**src/rtl/clkdiv_pkg.sv**
```systemverilog
// Shared constants and types for the multi-channel clock divider.
// CNT_W_DEFAULT / DIV_DEFAULT seed the top-level parameters; div_t is the
// default-width divide value used by software-facing code and benches.
package clkdiv_pkg;

  localparam int unsigned CNT_W_DEFAULT = 32;
  localparam int unsigned DIV_DEFAULT   = 500000000;

  typedef logic [CNT_W_DEFAULT-1:0] div_t;

  // Width of a channel index; a single channel still gets a 1-bit index.
  function automatic int unsigned ch_idx_w(input int unsigned n);
    return (n > 1) ? $clog2(n) : 1;
  endfunction

endpackage

```
**src/rtl/clkdiv_channel.sv**
```systemverilog
// One divider channel: half-period counter, active/pending divide value,
// registered clk_out and tick. A new divide value waits in the pending
// slot and only takes effect on a half-period boundary or while idle.
module clkdiv_channel
  import clkdiv_pkg::*;
#(
  parameter int unsigned      CNT_W       = CNT_W_DEFAULT,
  parameter logic [CNT_W-1:0] DEFAULT_DIV = CNT_W'(DIV_DEFAULT)
) (
  input  logic             clk_in,
  input  logic             reset,
  input  logic             en,
  input  logic             sync,
  input  logic             load,
  input  logic [CNT_W-1:0] load_div,
  output logic             busy,
  output logic             clk_out,
  output logic             tick
);

  logic [CNT_W-1:0] cnt;
  logic [CNT_W-1:0] div_act;
  logic [CNT_W-1:0] div_pend;

  // Counter, output phase and reload; an idle or restarting channel adopts a
  // pending value at once, a running one only when its half-period ends.
  always_ff @(posedge clk_in) begin
    if (reset) begin
      cnt      <= '0;
      div_act  <= DEFAULT_DIV;
      div_pend <= '0;
      busy     <= 1'b0;
      clk_out  <= 1'b0;
      tick     <= 1'b0;
    end else begin
      if (!en || sync || (div_act == '0)) begin
        cnt     <= '0;
        clk_out <= 1'b0;
        tick    <= 1'b0;
        if (busy) begin
          div_act <= div_pend;
          busy    <= 1'b0;
        end
      end else if (cnt == div_act - CNT_W'(1)) begin
        cnt     <= '0;
        clk_out <= ~clk_out;
        tick    <= ~clk_out;
        if (busy) begin
          div_act <= div_pend;
          busy    <= 1'b0;
        end
      end else begin
        cnt  <= cnt + CNT_W'(1);
        tick <= 1'b0;
      end
      // A load is only granted while nothing is pending, so it never
      // collides with the reload above; the boundary uses the old value.
      if (load) begin
        div_pend <= load_div;
        busy     <= 1'b1;
      end
    end
  end

endmodule

```
**src/rtl/multi_clk_divider.sv**
```systemverilog
// Multi-channel runtime-programmable clock divider and tick generator.
// Config port accepts one new half-period per channel at a time; cfg_ready is
// the only combinational output. Optional macro CLKDIV_SYNC_EN adds sync_pulse,
// which restarts all enabled channels phase-aligned.
module multi_clk_divider
  import clkdiv_pkg::*;
#(
  parameter int unsigned      NUM_CH      = 4,
  parameter int unsigned      CNT_W       = CNT_W_DEFAULT,
  parameter logic [CNT_W-1:0] DEFAULT_DIV = CNT_W'(DIV_DEFAULT),
  localparam int unsigned     CH_W        = ch_idx_w(NUM_CH)
) (
  input  logic              clk_in,
  input  logic              reset,
  input  logic [NUM_CH-1:0] ch_en,
  input  logic              cfg_valid,
`ifdef CLKDIV_SYNC_EN
  input  logic              sync_pulse,
`endif
  output logic              cfg_ready,
  input  logic [CH_W-1:0]   cfg_ch,
  input  logic [CNT_W-1:0]  cfg_div,
  output logic [NUM_CH-1:0] clk_out,
  output logic [NUM_CH-1:0] tick
);

  logic              sync;
  logic [NUM_CH-1:0] busy;
  logic [NUM_CH-1:0] load;

`ifdef CLKDIV_SYNC_EN
  assign sync = sync_pulse;
`else
  assign sync = 1'b0;
`endif

  // Ready follows the pending flag of the addressed channel; an index past
  // the last channel is always ready and the write simply lands nowhere.
  always_comb begin
    cfg_ready = 1'b1;
    for (int i = 0; i < NUM_CH; i++) begin
      if (cfg_ch == CH_W'(i)) cfg_ready = ~busy[i];
    end
  end

  for (genvar g = 0; g < NUM_CH; g++) begin : g_ch
    assign load[g] = cfg_valid & cfg_ready & (cfg_ch == CH_W'(g));

    clkdiv_channel #(
      .CNT_W       (CNT_W),
      .DEFAULT_DIV (DEFAULT_DIV)
    ) u_ch (
      .clk_in   (clk_in),
      .reset    (reset),
      .en       (ch_en[g]),
      .sync     (sync),
      .load     (load[g]),
      .load_div (cfg_div),
      .busy     (busy[g]),
      .clk_out  (clk_out[g]),
      .tick     (tick[g])
    );
  end

endmodule

```
**config.mk**
```make
export PLATFORM = asap7
export DESIGN_NAME = multi_clk_divider
export DESIGN_NICKNAME = d
export VERILOG_FILES = /design/src/rtl/clkdiv_pkg.sv /design/src/rtl/clkdiv_channel.sv /design/src/rtl/multi_clk_divider.sv
export SDC_FILE = /design/constraint.sdc
export NUM_CORES = 1
export LEC_CHECK = 0
export BUFFER_PORTS_ARGS = -buffer_cell BUFx3_ASAP7_75t_R
export CAP_MARGIN = 20
export CORE_UTILIZATION = 40
export CORNER = BC
export CTS_CLUSTER_DIAMETER = 25
export DETAILED_ROUTE_END_ITERATION = 8
export HOLD_SLACK_MARGIN = 8.0
export SLEW_MARGIN = 20
export SYNTH_ARGS = -nofsm -noshare
export SYNTH_HDL_FRONTEND = slang
export SYNTH_SLANG_ARGS = --single-unit
```
**constraint.sdc**
```tcl
# times in ps, capacitances in fF
create_clock -name clk_in -period 380 [get_ports clk_in]
set_input_delay 38 -clock clk_in [delete_from_list [all_inputs] [get_ports clk_in]]
set_output_delay 38 -clock clk_in [all_outputs]
set_load 5 [all_outputs]
```
**asap7_excerpts/config.mk**
```make
# Excerpt of asap7/config.mk
# A value set with ?= is a default, which the design's own settings replace.
export DONT_USE_CELLS          = *x1p*_ASAP7* *xp*_ASAP7*
export DONT_USE_CELLS          += SDF* ICG*
export IO_PLACER_H             ?= M4
export IO_PLACER_V             ?= M5
export MIN_ROUTING_LAYER       ?= M2
export MIN_CLK_ROUTING_LAYER   ?= M4
export MAX_ROUTING_LAYER       ?= M7
```
**asap7_excerpts/tech.lef**
```lef
# Excerpt of asap7/lef/asap7_tech_1x_201209.lef
LAYER M1
  TYPE ROUTING ;
  DIRECTION VERTICAL ;
  PITCH 0.036 ;
  WIDTH 0.018 ;
END M1
LAYER M2
  TYPE ROUTING ;
  DIRECTION HORIZONTAL ;
  WIDTH 0.018 ;
  PITCH 0.045 0.036 ;
END M2
LAYER M3
  TYPE ROUTING ;
  DIRECTION VERTICAL ;
  PITCH 0.036 ;
  WIDTH 0.018 ;
END M3
LAYER M4
  TYPE ROUTING ;
  DIRECTION HORIZONTAL ;
  PITCH 0.048 ;
  WIDTH 0.024 ;
END M4
LAYER M5
  TYPE ROUTING ;
  DIRECTION VERTICAL ;
  PITCH 0.048 ;
  WIDTH 0.024 ;
END M5
LAYER M6
  TYPE ROUTING ;
  DIRECTION HORIZONTAL ;
  PITCH 0.064 ;
  WIDTH 0.032 ;
END M6
LAYER M7
  TYPE ROUTING ;
  DIRECTION VERTICAL ;
  PITCH 0.064 ;
  WIDTH 0.032 ;
  TYPE ROUTING ;
  DIRECTION VERTICAL ;
END M7
# Excerpt of asap7/lef/asap7sc7p5t_28_R_1x_220121a.lef
SITE asap7sc7p5t
  CLASS CORE ;
  SIZE 0.054 BY 0.270 ;
END asap7sc7p5t
```
**asap7_excerpts/setRC.tcl**
```tcl
# Excerpt of asap7/setRC.tcl
# Resistance in kohm and capacitance in fF, per um of wire. Final timing uses extracted values instead.
set_layer_rc -layer M2 -resistance 4.62311E-02 -capacitance 1.84542E-01
set_layer_rc -layer M3 -resistance 3.63251E-02 -capacitance 1.53955E-01
set_layer_rc -layer M4 -resistance 2.03083E-02 -capacitance 1.89434E-01
set_layer_rc -layer M5 -resistance 1.93005E-02 -capacitance 1.71593E-01
set_layer_rc -layer M6 -resistance 1.18619E-02 -capacitance 1.76146E-01
set_layer_rc -layer M7 -resistance 1.25311E-02 -capacitance 1.47030E-01
set_wire_rc -signal -resistance 3.23151E-02 -capacitance 1.73323E-01
set_wire_rc -clock -resistance 5.13971E-02 -capacitance 1.44549E-01
```
**asap7_excerpts/cells.lib**
```liberty
/* An excerpt, not the whole library; the values are those that the flow read. It holds, for a
   selection of cell families, the type with the most instances after synthesis of run 1. Some cells
   of the worst setup path after layout of run 1 are included. Delay tables are given for some arcs
   of that path. All files have the units and conditions of the first. Everything else is left out.
   */
/* asap7/lib/NLDM/asap7sc7p5t_AO_RVT_FF_nldm_211120.lib.gz */
library (asap7sc7p5t_AO_RVT_FF_nldm_211120) {
  delay_model : table_lookup;
  capacitive_load_unit (1,ff);
  leakage_power_unit : "1pW";
  time_unit : "1ps";
  voltage_unit : "1V";
  input_threshold_pct_fall : 50;
  input_threshold_pct_rise : 50;
  nom_temperature : 0;
  nom_voltage : 0.77;
  output_threshold_pct_fall : 50;
  output_threshold_pct_rise : 50;
  slew_lower_threshold_pct_fall : 10;
  slew_lower_threshold_pct_rise : 10;
  slew_upper_threshold_pct_fall : 90;
  slew_upper_threshold_pct_rise : 90;
  operating_conditions (PVT_0P77V_0C) {
    process : 1;
    temperature : 0;
    voltage : 0.77;
  }
  lu_table_template (delay_template_7x7_x1) {
    variable_1 : input_net_transition;
    variable_2 : total_output_net_capacitance;
  }
  cell (AOI211x1_ASAP7_75t_R) {
    area : 0.17496;
    pin (Y) {
      direction : output;
      function : "(!A1 * !B * !C) + (!A2 * !B * !C)";
      timing () {
        related_pin : "A1";
        timing_sense : negative_unate;
        timing_type : combinational;
        cell_fall (delay_template_7x7_x1) {
          index_1 ("5, 10, 20, 40, 80, 160, 320");
          index_2 ("0.72, 1.44, 2.88, 5.76, 11.52, 23.04, 46.08");
          values ( \
            "11.1803, 14.1946, 20.0739, 31.6969, 54.7263, 100.663, 192.489", \
            "12.0943, 15.143, 21.05, 32.618, 55.6875, 101.597, 193.419", \
            "13.9119, 17.0942, 22.98, 34.6337, 57.7447, 103.589, 195.404", \
            "16.8629, 20.3469, 26.8467, 38.7082, 61.7836, 107.546, 199.293", \
            "21.2204, 25.4828, 32.6533, 46.1589, 69.9087, 115.82, 207.501", \
            "27.6055, 32.8625, 41.8516, 57.3693, 84.3531, 131.966, 223.835", \
            "36.5639, 43.307, 54.657, 74.0676, 106.169, 160.604, 256.284" \
          );
        }
      }
    }
    pin (A1) {
      direction : input;
      capacitance : 0.91577;
      rise_capacitance : 0.9071;
      fall_capacitance : 0.91577;
    }
    pin (A2) {
      direction : input;
      capacitance : 0.997;
      rise_capacitance : 0.981187;
      fall_capacitance : 0.997;
    }
    pin (B) {
      direction : input;
      capacitance : 0.975073;
      rise_capacitance : 0.958762;
      fall_capacitance : 0.975073;
    }
    pin (C) {
      direction : input;
      capacitance : 1.05968;
      rise_capacitance : 1.05968;
      fall_capacitance : 1.05803;
    }
  }
}
/* asap7/lib/NLDM/asap7sc7p5t_OA_RVT_FF_nldm_211120.lib.gz */
library (asap7sc7p5t_OA_RVT_FF_nldm_211120) {
  cell (OA211x2_ASAP7_75t_R) {
    area : 0.11664;
    leakage_power () {
      value : 109.87;
    }
    pin (Y) {
      direction : output;
      function : "(A1 * B * C) + (A2 * B * C)";
    }
    pin (A1) {
      direction : input;
      capacitance : 0.541166;
      rise_capacitance : 0.536639;
      fall_capacitance : 0.541166;
    }
    pin (A2) {
      direction : input;
      capacitance : 0.570419;
      rise_capacitance : 0.570067;
      fall_capacitance : 0.570419;
    }
    pin (B) {
      direction : input;
      capacitance : 0.437017;
      rise_capacitance : 0.437017;
      fall_capacitance : 0.430291;
    }
    pin (C) {
      direction : input;
      capacitance : 0.447261;
      rise_capacitance : 0.447261;
      fall_capacitance : 0.439142;
    }
  }
}
/* asap7/lib/NLDM/asap7sc7p5t_SIMPLE_RVT_FF_nldm_211120.lib.gz */
library (asap7sc7p5t_SIMPLE_RVT_FF_nldm_250407) {
  lu_table_template (delay_template_7x7) {
    variable_1 : input_net_transition;
    variable_2 : total_output_net_capacitance;
  }
  cell (AND5x1_ASAP7_75t_R) {
    area : 0.11664;
    pin (Y) {
      direction : output;
      function : "(A * B * C * D * E)";
      timing () {
        related_pin : "C";
        timing_sense : positive_unate;
        timing_type : combinational;
        cell_rise (delay_template_7x7) {
          index_1 ("5, 10, 20, 40, 80, 160, 320");
          index_2 ("5.76, 11.52, 23.04, 46.08, 92.16, 184.32, 368.64");
          values ( \
            "42.0192, 57.9313, 88.3999, 148.833, 269.489, 510.75, 993.306", \
            "42.8791, 58.7997, 89.2705, 149.676, 270.37, 511.614, 994.171", \
            "44.4403, 60.3535, 90.8422, 151.249, 271.946, 513.191, 995.749", \
            "47.2935, 63.2605, 93.7601, 154.182, 274.875, 516.116, 998.684", \
            "51.4765, 67.6837, 98.357, 158.784, 279.461, 520.728, 1003.24", \
            "57.4804, 73.706, 104.501, 165.255, 285.93, 527.17, 1009.67", \
            "65.9414, 82.4223, 113.256, 173.961, 295.052, 536.36, 1018.71" \
          );
        }
      }
    }
    pin (A) {
      direction : input;
      capacitance : 0.565781;
      rise_capacitance : 0.563914;
      fall_capacitance : 0.565781;
    }
    pin (B) {
      direction : input;
      capacitance : 0.521039;
      rise_capacitance : 0.521039;
      fall_capacitance : 0.510908;
    }
    pin (C) {
      direction : input;
      capacitance : 0.519626;
      rise_capacitance : 0.519626;
      fall_capacitance : 0.508592;
    }
    pin (D) {
      direction : input;
      capacitance : 0.519304;
      rise_capacitance : 0.519304;
      fall_capacitance : 0.507665;
    }
    pin (E) {
      direction : input;
      capacitance : 0.560405;
      rise_capacitance : 0.560405;
      fall_capacitance : 0.547897;
    }
  }
  cell (NAND2x1_ASAP7_75t_R) {
    area : 0.08748;
    cell_leakage_power : 73.0228;
    leakage_power () {
      value : 73.0228;
    }
    pin (Y) {
      direction : output;
      function : "(!A) + (!B)";
    }
    pin (A) {
      direction : input;
      capacitance : 1.07898;
      rise_capacitance : 1.07898;
      fall_capacitance : 1.04531;
    }
    pin (B) {
      direction : input;
      capacitance : 1.08055;
      rise_capacitance : 1.07894;
      fall_capacitance : 1.08055;
    }
  }
}
/* asap7/lib/NLDM/asap7sc7p5t_SEQ_RVT_FF_nldm_220123.lib */
library (asap7sc7p5t_SEQ_RVT_FF_nldm_220123) {
  cell (DFFHQNx1_ASAP7_75t_R) {
    area : 0.2916;
    leakage_power () {
      value : 150.698;
    }
    pin (QN) {
      direction : output;
      function : "IQN";
    }
    pin (CLK) {
      direction : input;
      capacitance : 0.52201;
      rise_capacitance : 0.517449;
      fall_capacitance : 0.52201;
    }
    pin (D) {
      direction : input;
      capacitance : 0.62135;
      rise_capacitance : 0.62135;
      fall_capacitance : 0.619256;
    }
    ff (IQN,IQNN) {
      clocked_on : "CLK";
      next_state : "!D";
    }
  }
}
```
# Word level (Yosys, flattened, before mapping)
# Index checks and enable logic that the tools add are counted.
# word_totals
reg_bits,396
input_bits,41
out_inout_bits,9
# op_classes
add_sub_neg,8
n_eq_ne,7
muxes,28
bitwise,17
n_reduce_logical,33
# ops
cell,n
32-bit two-way mux,12
32-bit by 1-bit adder with 32-bit output (second input constant),4
32-bit equality test,4
32-bit zero test,4
32-bit by 1-bit subtractor with 32-bit output (second input constant),4
3-bit OR reduction,8
1-bit two-way mux,16
1-bit inverter,12
3-bit nonzero test,4
2-bit nonzero test,4
2-bit OR reduction,4
1-bit bitwise AND,5
2-bit equality test (second input constant),2
1-bit zero test,4
1-bit logical OR,4
2-bit by 1-bit equality test with 1-bit output (second input constant),1
2-bit zero test,1

# Longest topological paths before layout
# Gate-level depths: netlist of run 1.
# depth
ltp_word,8
ltp_mapped,13
mapped_depth_nobuf,8

# Modules after synthesis
# From an unflattened synthesis of run 1, not the netlist that was laid out.
# unflattened
hier_cells,2826
hier_area_um2,361.715
# modules_own_cells
mod,n_inst,cells_each,area_each_um2
clkdiv_channel at g_ch[0].u_ch ...,3,742,93.370
clkdiv_channel at g_ch[3].u_ch,1,585,80.365
multi_clk_divider,1,15,1.239

# Least setup slack after synthesis of run 1
# No wires, ideal clock.
# synth_path
kind,flip-flop to flip-flop
from,register g_ch[0].u_ch.cnt[2]
to,register g_ch[0].u_ch.cnt[31]
setup_time_ps,15.0
arrival_time_ps,321.4
t_required_ps,365.0
slack_ps,43.6
path_stages_with_launch,9
path_buffers,0
path_cell_list,DFFHQNx1 -> OR5x1 -> OR5x2 -> OR3x2 -> OR3x2 -> OR4x1 -> OR5x1 -> XOR2x2 -> AND2x2
# synth_between
elab_chain_len,2
elab_cells_between_ends,3
classes_between,1 x add/sub; 1 x eq/ne; 1 x reduce/logical
# synth_lines
item,line,text
"start, declared",clkdiv_channel.sv:21,logic [CNT_W-1:0] cnt;
"start signal, assigned",clkdiv_channel.sv:53,cnt <= cnt + CNT_W'(1);
"parallel branches: the longest is 2 deep, another holds 32-bit by 1-bit adder with 32-bit output",--,
# Several ways; the timed one is not identified.
# A chain may end at the register's enable or synchronous reset.

# Worst setup path after layout of run 1
# layout_path
from,register g_ch[1].u_ch.div_act[2]
to,register g_ch[1].u_ch.cnt[20]
# layout_between
elab_chain_len,3
elab_cells_between_ends,5
classes_between,1 x add/sub; 1 x eq/ne; 3 x reduce/logical
# layout_lines
item,line,text
"start, declared",clkdiv_channel.sv:22,logic [CNT_W-1:0] div_act;
"start signal, assigned",clkdiv_channel.sv:41,div_act <= div_pend;
"start signal, assigned",clkdiv_channel.sv:49,div_act <= div_pend;
32-bit by 1-bit subtractor with 32-bit output or 32-bit zero test (tied branches),"clkdiv_channel.sv:44, clkdiv_channel.sv:36",
32-bit equality test or 1-bit logical OR (tied branches),"clkdiv_channel.sv:44, clkdiv_channel.sv:36",
3-bit OR reduction (no source line) *,--,
"end signal, assigned",clkdiv_channel.sv:53,
"end, declared",clkdiv_channel.sv:21,
# Mark *: on every way between the ends. The rest lies on a longest branch, timed or not.

# The excerpt's cells in the synthesized netlist of run 1
# synth_cells_by_type
lib_cell,n,area_um2
DFFHQNx1,396,115.474
NAND2x1,255,22.307
OA211x2,205,23.911
AOI211x1,57,9.973
AND5x1,32,3.732
types not in the excerpt (42),1740,178.678
all cells,2685,354.075

# Worst setup path after layout of run 1, arc by arc
# Extracted parasitics: loads include the wires, and delays are computed at the effective capacitance, not at the whole load.
# layout_launch
kind,flip-flop to flip-flop
launch_clk_at_ps,74.2
# layout_arcs
lib_cell,pins,edges,input_wire_delay_ps,in_slew_ps,load_fF,cell_delay_ps
DFFHQNx1,CLK->QN,rise->rise,0.0,13.9,4.88,51.2
AND5x1,C->Y,rise->rise,0.4,38.6,2.03,36.7
BUFx3,A->Y,rise->rise,0.3,20.0,10.33,24.1
AND4x1,D->Y,rise->rise,0.4,25.0,4.02,34.5
AOI211x1,A1->Y,rise->fall,0.2,31.2,2.37,22.8
OR4x1,A->Y,fall->fall,0.2,34.3,0.63,28.6
OR5x1,C->Y,fall->fall,0.0,9.6,0.79,30.9
OR5x1,B->Y,fall->fall,0.1,11.5,4.22,40.7
AND3x2,C->Y,fall->fall,0.6,31.0,15.53,36.5
BUFx3,A->Y,fall->fall,3.3,46.2,7.36,27.9
AND2x2,A->Y,fall->fall,1.4,17.9,0.72,18.0
# layout_path_end
arrival_time_ps,433.2
t_required_ps,446.5
slack_ps,13.3

==> results of run 1 <==
[final timing paths]
path / startpoint / to / slack [ps]
hold / removal: cfg_div[14] / g_ch[0].u_ch.div_pend[14] / 13
setup / recovery: g_ch[1].u_ch.div_act[2] / g_ch[1].u_ch.cnt[20] / 13
setup reg to reg: g_ch[1].u_ch.div_act[2] / g_ch[1].u_ch.cnt[20] / 13
hold reg to reg: g_ch[3].u_ch.div_pend[5] / g_ch[3].u_ch.div_act[5] / 37
[layer usage]
metal	global-route usage, %	part of all wire, %
M7	0	0
M6	0	0
M5	1.59	2.2
M4	1.02	6.9
M3	19.4	50
M2	22.8	41
[kinds of logic (layout without fill, tap and decap cells)]
logic type / count (synthesis) / in the layout / synth area share, %
flip-flops: 396 / 396 / 32.6
AO/OA/AOI/OAI: 536 / 536 / 19.9
XOR/XNOR: 226 / 226 / 10.2
adder cells (fa/ha/maj): 3 / 3 / 0.111
buffers and inverters: 413 / 482 / 7.21
AND/OR/NAND/NOR: 1111 / 1111 / 29.9
[worst register-to-register path, delay by kind of cell (launching register included)]
| kind | cells | stage delay [ps] |
|---|---|---|
| and+or+nand+nor | 7 | 229 |
| buffers and inverters | 2 | 56 |
| DFF | 1 | 51 |
| AOI/OAI and AO/OA | 1 | 23 |
[per-stage QoR]
| stage | hold WS (ps) | cells |
|---|---|---|
| 4_1_cts | 8.04 | 3027 |
| 6_report | 12.7 | 3027 |
| 5_1_grt | 8.33 | 3027 |
| 2_1_floorplan | 35.2 | 2685 |
| 3_3_place_gp | 36.6 | 2904 |
| 3_5_place_dp | 37.6 | 2904 |
[state kept, by name, summed over array words and instances, names as in the netlist]
signal              count
g_ch.u_ch.cnt         128
g_ch.u_ch.div_act     128
g_ch.u_ch.busy          4
g_ch.u_ch.tick          4
g_ch.u_ch.clk_out       4
g_ch.u_ch.div_pend    128
[where the power goes]
part	internal, mW	switching (mW)
Clock	0.751	0.606
Combinational	0.196	0.212
Sequential	1.63	0.0401
Total	2.58	0.858
[cells in the final DEF (no fill, tap or decap), types with 8 or more instances in the layout]
| master | n |
|---|---|
| AOI21x1 | 24 |
| AND4x1 | 165 |
| AOI211x1 | 57 |
| OR5x1 | 37 |
| OA211x2 | 205 |
| BUFx3 | 149 |
| BUFx2 | 82 |
| NOR3x1 | 8 |
| NAND3x1 | 26 |
| NOR2x1 | 65 |
| OR4x1 | 34 |
| XNOR2x2 | 138 |
| AND2x2 | 71 |
| OAI21x1 | 51 |
| AO32x1 | 69 |
| AND3x1 | 191 |
| INVx1 | 194 |
| AND5x1 | 32 |
| XOR2x2 | 86 |
| BUFx6f | 12 |
| BUFx16f | 20 |
| OA21x2 | 31 |
| OR2x2 | 64 |
| NAND2x1 | 255 |
| AO211x2 | 35 |
| AO21x1 | 32 |
| DFFHQNx1 | 396 |
| OR3x1 | 144 |
[repair_timing]
item                                    4_1_cts  5_1_grt
resized for setup                             0        3
endpoints found under the setup margin        0       10
endpoints found under the hold margin       136        0
hold buffers                                 81        0
[cell type report]
cell class / instances / area, µm² / area share [%]
clock buffers: 36 / 9.87 / 2.62
clock inverters: 6 / 0.919 / 0.244
inverters: 197 / 8.70 / 2.31
multi-input cells: 1876 / 213 / 56.5
flip-flops and latches: 396 / 115 / 30.6
well taps: 273 / 7.96 / 2.11
repair buffers: 243 / 21.1 / 5.60
==> impl_metrics.tcl, run 1 <==
set metrics [dict create \
    dr_wl_m4_um 553 \
    nNetsFinal 2778 \
    drt_pass1_iterations 4 \
    slew_headroom_pct 52.8 \
    yosysSeqAreaShare_pct 32.6 \
    cts-root-buf "BUFx8" \
    cts_htree_levels 1 \
    clk_pin_slew_ps 19 \
    final_util_pct 43.2 \
    ant_nets 0 \
    crit_path_end_kind "flop" \
    dp_hpwl_um 5640 \
    synth_area_leaders "DFFHQNx1, OA211x2, NAND2x1" \
    min_period_over_period_pct 96.5 \
    drt-initial-drc-count 697 \
    ff2ff_path_depth 10 \
    crit_path_max_incr_delay_ps 51 \
    ioPinCount 50 \
    placed_area_um2 360 \
    fp.dieW_um 31.8 \
    wl_um 8040 \
    cp.required_ps 446 \
    finClkSkew_ps 8.33 \
    rsz0062_at_grt "false" \
    grt_pass1_wl_um 12300 \
    ys.flop_type "DFFHQNx1" \
    ys_async_sr_fraction_pct 0 \
    avgSynthCellArea_um2 0.132 \
    final-setup-viol-count 0 \
    power_density_nw_per_um2 9110 \
    die_area_um2 1010 \
    final.min_clock_period_ps 367 \
    m3WireLength_um 4040 \
    status "completed" \
    cp_cell_sequence "AND5x1 > BUFx3 > AND4x1 > AOI211x1 > OR4x1 > OR5x1 > OR5x1 > AND3x2 > BUFx3 > AND2x2" \
    cts_sinks 396 \
    worstHoldPathCells 4 \
    vias_per_cell 8.46 \
    drt-m2-wl_um 3260 \
    n_fill_cell 4094 \
    synth_nets 2726 \
    cp_num_buf_inv 2 \
    worstPathArrival_ps 433 \
    syn_area_um2 354 \
    vdd_drop_max_v 0.00429 \
    finalSetupTns_ps 0 \
    critPathSlowestCell "DFFHQNx1" \
    crit_family "simple AND/OR/NAND/NOR gates" \
    path_class "flop to flop" \
    cp.depth 10 \
    yosys-top-cells-count "DFFHQNx1, NAND2x1, OA211x2" \
    fin_ws_ps 13.3 \
    port_buffers 49 \
    core_area_um2 874 \
    start_util_pct 40.5 \
    routedWlPerCell_um 2.65 \
    synthDistinctLibCells 47 \
    cts_buffer_depth 3 \
    cts_tree "built" \
    antenna_cells 0 \
    finalPower_mw 3.44 \
    dr_total_vias 25600 \
    grtUsageTotal_pct 9.28 \
    grt_pass1_vias 22900 \
    synth_cells 2685 \
    hold_class "input pin to flop" \
    area_growth_pct 6.53 \
    postCtsSetupBuffers 0 \
    cts_buffers 23 \
    yosys_warnings 1 \
    synth_most_common_cell "DFFHQNx1" \
    grt-ovfl-total 0 \
    row_count 109 \
    place_ws_ps 10.7 \
    worst_pin_slew_ps 151 \
    max_freq_ghz 2.73 \
    drv_slew 0 \
    drc 0 \
    fin_area_um2 377 \
    ys_seq_elements 396 \
    finalHoldViolCount 0 \
    place.gp.congestion 0.619 \
    crit_fanout 18 \
    p_leak_nw 255 \
    clk_latency_ps 75 \
    worstSetupStartpointType "flop" \
    maxCapViolations 0 \
    grt_max_degree 92 \
    drive_gt1_share_pct 34.7 \
    fp.dieH_um 31.8 \
    synth_top_area_share_pct 32.6 \
    yosysTopAreaCell "DFFHQNx1" \
]
No activity file was read; power rests on OpenSTA's default activity.
==> run 2, diff against run 1 <==
--- a/config.mk
+++ b/config.mk
@@ -5,6 +5,7 @@
 export SDC_FILE = /design/constraint.sdc
 export NUM_CORES = 1
 export LEC_CHECK = 0
+export ABC_AREA = 1
 export BUFFER_PORTS_ARGS = -buffer_cell BUFx3_ASAP7_75t_R
 export CAP_MARGIN = 20
 export CORE_UTILIZATION = 40
==> run 2 against run 1 <==
Against the previous run: routed wire length down 4.8%; critical path type unchanged; largest cell class unchanged; via count down 6.4%; clock skew up 1.5 ps.
==> impl_metrics.tcl, run 2 <==
set metrics [dict create \
    vias_per_cell 7.07 \
    cp.required_ps 436 \
    synth_top_area_share_pct 31.5 \
    clk_pin_slew_ps 13 \
    fp.dieW_um 32.3 \
    ys_async_sr_fraction_pct 0 \
    clk_latency_ps 78 \
    final-setup-viol-count 0 \
    status "completed" \
    ys.flop_type "DFFHQNx1" \
    power_density_nw_per_um2 8190 \
    drt-m2-wl_um 3130 \
    p_leak_nw 251 \
    synth_most_common_cell "NAND2x1" \
    synth_nets 3061 \
    hold_class "input pin to flop" \
    drive_gt1_share_pct 25.0 \
    yosys_warnings 1 \
    cpMostUsedCell "NAND2x1" \
    slew_headroom_pct 35.6 \
    cts_buffers 23 \
    finClkSkew_ps 9.86 \
    ant_nets 0 \
    placed_area_um2 374 \
    cts_sinks 396 \
    area_growth_pct 6.04 \
    final.min_clock_period_ps 362 \
    port_buffers 49 \
    fin_ws_ps 18.1 \
    grt_pass1_wl_um 11900 \
    ioPinCount 50 \
    row_count 111 \
    synth_area_leaders "DFFHQNx1, NAND2x1, XOR2x2" \
    dr_total_vias 24000 \
    max_freq_ghz 2.76 \
    grt_pass1_vias 22800 \
    fin_hold_ws_ps 12.4 \
    rrSetupSlack_ps 18 \
    critPathSlowestCell "DFFHQNx1" \
    avgSynthCellArea_um2 0.122 \
    drc 0 \
    place_ws_ps 29.0 \
    path_class "flop to flop" \
    ctsResizeCount 0 \
    final_util_pct 42.9 \
    finalHoldViolCount 0 \
    worst_pin_slew_ps 206 \
    crit_path_max_incr_delay_ps 48 \
    finalSetupTns_ps 0 \
    grtUsageTotal_pct 8.80 \
    place.gp.congestion 0.601 \
    yosysSeqAreaShare_pct 31.5 \
    cts_tree "built" \
    multi_input_area_um2 221 \
    cts_buffer_depth 3 \
    synthDistinctLibCells 39 \
    reg.largest.list "g_ch.u_ch.cnt x128, g_ch.u_ch.div_act x128, g_ch.u_ch.div_pend x128" \
    ff_latch_area_um2 115 \
    cts_htree_levels 1 \
    wl_um 7650 \
    cp_cell_sequence "NAND2x2 > NOR2x2 > NAND2x1 > NOR2x2 > NAND3x1 > NOR2x1 > INVx1 > NAND3x1 > NAND2x1 > NOR2x1 > NAND2x1 > OAI21x1 > BUFx3 > OR2x2 > AOI21x1" \
    n_fill_cell 4465 \
    drv_slew 0 \
    worstSetupStartpointType "flop" \
    fp.dieH_um 32.3 \
    start_util_pct 40.5 \
    cp.depth 15 \
    worstHoldPathCells 4 \
    crit_path_end "g_ch[3].u_ch.busy" \
    maxCapViolations 0 \
    grt-ovfl-total 0 \
    dr_wl_m4_um 493 \
    yosysTopAreaCell "DFFHQNx1" \
    dp_hpwl_um 5870 \
    ff2ff_path_depth 15 \
    vdd_drop_max_v 0.00509 \
    rr_endpoint "g_ch[3].u_ch.busy" \
    worstReg2RegStart "g_ch[3].u_ch.div_act[1]" \
    fin_area_um2 389 \
    final_cell_mix "NAND2x1, INVx1, DFFHQNx1" \
    min_period_over_period_pct 95.2 \
    cts-root-buf "BUFx8" \
    final_common_cell "NAND2x1" \
    routedWlPerCell_um 2.26 \
    grt_max_degree 75 \
    yosys-top-cells-count "NAND2x1, INVx1, DFFHQNx1" \
    crit_fanout 20 \
    startpoint "g_ch[3].u_ch.div_act[1]" \
    m3WireLength_um 3920 \
    crit_path_end_kind "flop" \
    worstPathArrival_ps 418 \
    die_area_um2 1040 \
    drt_pass1_iterations 4 \
    core_area_um2 906 \
    drt-initial-drc-count 459 \
    nNetsFinal 3137 \
    synth_cells 3020 \
    syn_area_um2 367 \
    cp_num_buf_inv 2 \
    antenna_cells 0 \
    ys_seq_elements 396 \
    rsz0062_at_grt "false" \
    crit_family "simple AND/OR/NAND/NOR gates" \
]
## run 2: cell count changes after synthesis, moves of 87 or more
cell and change:
NOR2x1 +168, OA21x2 +130, INVx1 +283, AOI21x1 +148
NAND2x1 +267, OA211x2 -137, OR3x1 -141, AND4x1 -139
NAND3x1 +87
## run 2: worst min path at each step
stage	to	startpoint	slack (ps)
6_report	g_ch[2].u_ch.div_pend[25]	cfg_div[25]	12
5_1_grt	g_ch[2].u_ch.div_pend[25]	cfg_div[25]	8
4_1_cts	g_ch[0].u_ch.div_pend[20]	cfg_div[20]	8
3_5_place_dp	g_ch[1].u_ch.clk_out	g_ch[1].u_ch.clk_out	36
3_3_place_gp	g_ch[1].u_ch.clk_out	g_ch[1].u_ch.clk_out	36
2_1_floorplan	g_ch[1].u_ch.clk_out	g_ch[1].u_ch.clk_out	35
## run 2: kinds of logic after synthesis
group	synth area share, %
simple gates	33.9
compound gates	17.1
buf+inv	8.46
xor+xnor	9.13
flops	31.5
## run 2: cell type report
class,instances,share of cell area [%]
clock inverter,6,0.214
tap,278,2.08
timing repair buffer,173,3.65
clock buffer,34,2.22
multi-input combinational,2019,56.7
sequential,396,29.7
inverter,483,5.46
## run 2: metal layers
| metal | track usage [%] | up-vias | part of all wire (%) |
|---|---|---|---|
| M4 | 1.14 | 84 | 6.4 |
| M7 | 0 | - | 0 |
| M6 | 0 | 0 | 0 |
| M1 | - | 9730 | - |
| M2 | 21.3 | 13300 | 41 |
| M3 | 19.0 | 809 | 51 |
| M5 | 1.01 | 0 | 1.4 |
## run 2: tightest hold or removal path: cells and delay by family
kind / cells / cell delay [ps]
buffers and inverters: 3 / 38
AO/OA/AOI/OAI: 1 / 17
## run 2: metrics by stage
stage               std cells  power [mW]
floorplan                3020        1.94
global placement         3265        1.99
detailed placement       3265        1.99
CTS                      3388        3.21
global route             3389        3.26
finish                   3389        3.19
## run 2: power breakdown
group	internal (mW)	switching (mW)
Sequential	1.62	0.0259
Combinational	0.130	0.185
Clock	0.644	0.583
## run 2: what timing repair did
item                      4_1_cts  5_1_grt
setup buffers                   0        0
hold buffers                   83        1
hold endpoints to repair      146        1
==> run 3, diff against run 2 <==
--- a/config.mk
+++ b/config.mk
@@ -16,4 +16,6 @@
 export SLEW_MARGIN = 20
 export SYNTH_ARGS = -nofsm -noshare
 export SYNTH_HDL_FRONTEND = slang
+export SYNTH_HIERARCHICAL = 1
+export SYNTH_MINIMUM_KEEP_SIZE = 0
 export SYNTH_SLANG_ARGS = --single-unit
==> run 3 against run 2 <==
Against the previous run: global-route usage is 0.51 points lower; sequential share of layout area fell by 1.4 points; core utilization about the same; power grew 6.6%; clock power rose by 4%; first-iteration DRC count is 22% lower; critical path depth decreased by 1; largest cell class unchanged; largest power group unchanged; highest routed layer unchanged.
==> impl_metrics.tcl, run 3 <==
set metrics [dict create \
    final-setup-viol-count 0 \
    core_area_um2 949 \
    place_ws_ps 18.6 \
    die_area_um2 1080 \
    port_buffers 49 \
    fin_ws_ps 19.7 \
    n_fill_cell 4828 \
    avgSynthCellArea_um2 0.124 \
    fp.dieH_um 32.9 \
    cts_htree_levels 1 \
    slew_headroom_pct 40.1 \
    yosysSeqAreaShare_pct 30.3 \
    cts_buffer_depth 3 \
    synth_most_common_cell "INVx1" \
    finalHoldViolCount 0 \
    final_util_pct 43.0 \
    drt-initial-drc-count 360 \
    fin_hold_ws_ps 10.6 \
    cp_cell_sequence "NAND2x2 > NOR2x2 > NAND2x2 > NOR2x2 > XOR2x2 > NOR2x1 > NAND2x1 > NOR2x1 > NAND3x2 > NOR2x2 > NAND2x2 > NAND2x2 > BUFx3 > NOR2x2" \
    synth_top_area_share_pct 30.3 \
    drt_pass1_iterations 3 \
    cts_sinks 396 \
    min_period_over_period_pct 94.8 \
    p_leak_nw 264 \
    final_cell_mix "INVx1, DFFHQNx1, NAND2x1" \
    dp_hpwl_um 5620 \
    clk_latency_ps 75 \
    synth_cells 3066 \
    cts_buffers 23 \
    placed_area_um2 390 \
    max_freq_ghz 2.78 \
    yosysTopAreaCell "DFFHQNx1" \
    syn_area_um2 381 \
    ioPinCount 50 \
    dr_total_vias 23700 \
    worst_pin_slew_ps 192 \
    drive_gt1_share_pct 30.9 \
    drc 0 \
    reg.largest.list "g_ch.u_ch/cnt x128, g_ch.u_ch/div_act x128, g_ch.u_ch/div_pend x128" \
    vias_per_cell 6.76 \
    power_density_nw_per_um2 8320 \
    row_count 114 \
    maxCapViolations 0 \
    cts_tree "built" \
    cts-root-buf "BUFx8" \
    final.min_clock_period_ps 360 \
    cp.required_ps 445 \
    ant_nets 0 \
    placed_cells 3355 \
    worstSetupStartpointType "flop" \
    crit_path_max_incr_delay_ps 54 \
    synth_area_leaders "DFFHQNx1, NAND2x1, NOR2x1" \
    grtUsageTotal_pct 8.29 \
    rsz0062_at_grt "false" \
    area_growth_pct 7.04 \
    ys_seq_elements 396 \
    vdd_drop_max_v 0.00509 \
    fin_cells 3503 \
    crit_path_end_kind "flop" \
    nNetsFinal 3241 \
    yosys-top-cells-count "INVx1, DFFHQNx1, NAND2x1" \
    start_util_pct 40.2 \
    critPathSlowestCell "DFFHQNx1" \
    clk_pin_slew_ps 19 \
    antenna_cells 0 \
    worstPathArrival_ps 426 \
    status "completed" \
    rrSetupSlack_ps 20 \
    fp.dieW_um 32.9 \
    ys_async_sr_fraction_pct 0 \
    ff_latch_area_um2 115 \
    path_class "flop to flop" \
    final_common_cell "INVx1" \
    place.gp.congestion 0.574 \
    ys.flop_type "DFFHQNx1" \
    finClkSkew_ps 7.96 \
    hold_class "input pin to flop" \
    finalSetupTns_ps 0 \
    drv_slew 0 \
    synthDistinctLibCells 41 \
    yosys_warnings 36 \
    grt-ovfl-total 0 \
    grt_pass1_wl_um 11600 \
    grt_pass1_vias 21600 \
    finalPower_mw 3.40 \
    multi_input_area_um2 234 \
    grt_max_degree 53 \
    crit_fanout 12 \
    routedWlPerCell_um 2.14 \
    fin_area_um2 408 \
    wl_um 7480 \
]
run 3: path summary, 6_finish.rpt:
check / start / end / cells past startpoint
max: g_ch[2].u_ch/div_act[0] / g_ch[2].u_ch/cnt[24] / 14
min reg2reg: g_ch[0].u_ch/clk_out / g_ch[0].u_ch/clk_out / 1
min: cfg_div[17] / g_ch[3].u_ch/div_pend[17] / 4
max reg2reg: g_ch[2].u_ch/div_act[0] / g_ch[2].u_ch/cnt[24] / 14
run 3: layout make-up:
cell class,instances,share of cell area [%]
Timing Repair Buffer,208,4.33
Clock buffer,32,2.15
Multi-Input combinational cell,2070,57.5
Clock inverter,10,0.297
Tie cell,4,0.0429
Sequential cell,396,28.3
Tap cell,286,2.04
Inverter,497,5.36
run 3: timing repair:
action,in CTS,in global routing
setup endpoints to repair,0,0
setup buffers,0,0
hold endpoints to repair,144,0
hold buffers,106,0
gates resized for setup,0,0
run 3: kinds of logic (layout without fill, tap and decap cells):
family	Yosys count	in the layout	synth area share, %
xor gates and xnor gates	217	217	9.15
and+or+nand+nor	1278	1278	35.8
other	1	4	0.0115
AOI/OAI and AO/OA	575	575	16.5
DFF	396	396	30.3
buffers and inverters	599	747	8.17
run 3: worst max-delay path, delay by kind of cell, from the launching register on:
kind	cells	cell delay [ps]
xor gates and xnor gates	1	31
buffers and inverters	1	33
DFF	1	54
and+or+nand+nor	12	223
run 3: power by group:
group          switching, mW  internal [mW]
sequential            0.0279           1.63
clock                  0.610          0.671
combinational          0.263          0.197
total                  0.901           2.49
run 3: metal layers:
layer	routed length [µm]	GRT usage, %
M4	361	0.827
M7	0	0
M6	0	0
M3	3460	16.1
M2	3530	22.3
M5	122	1.11
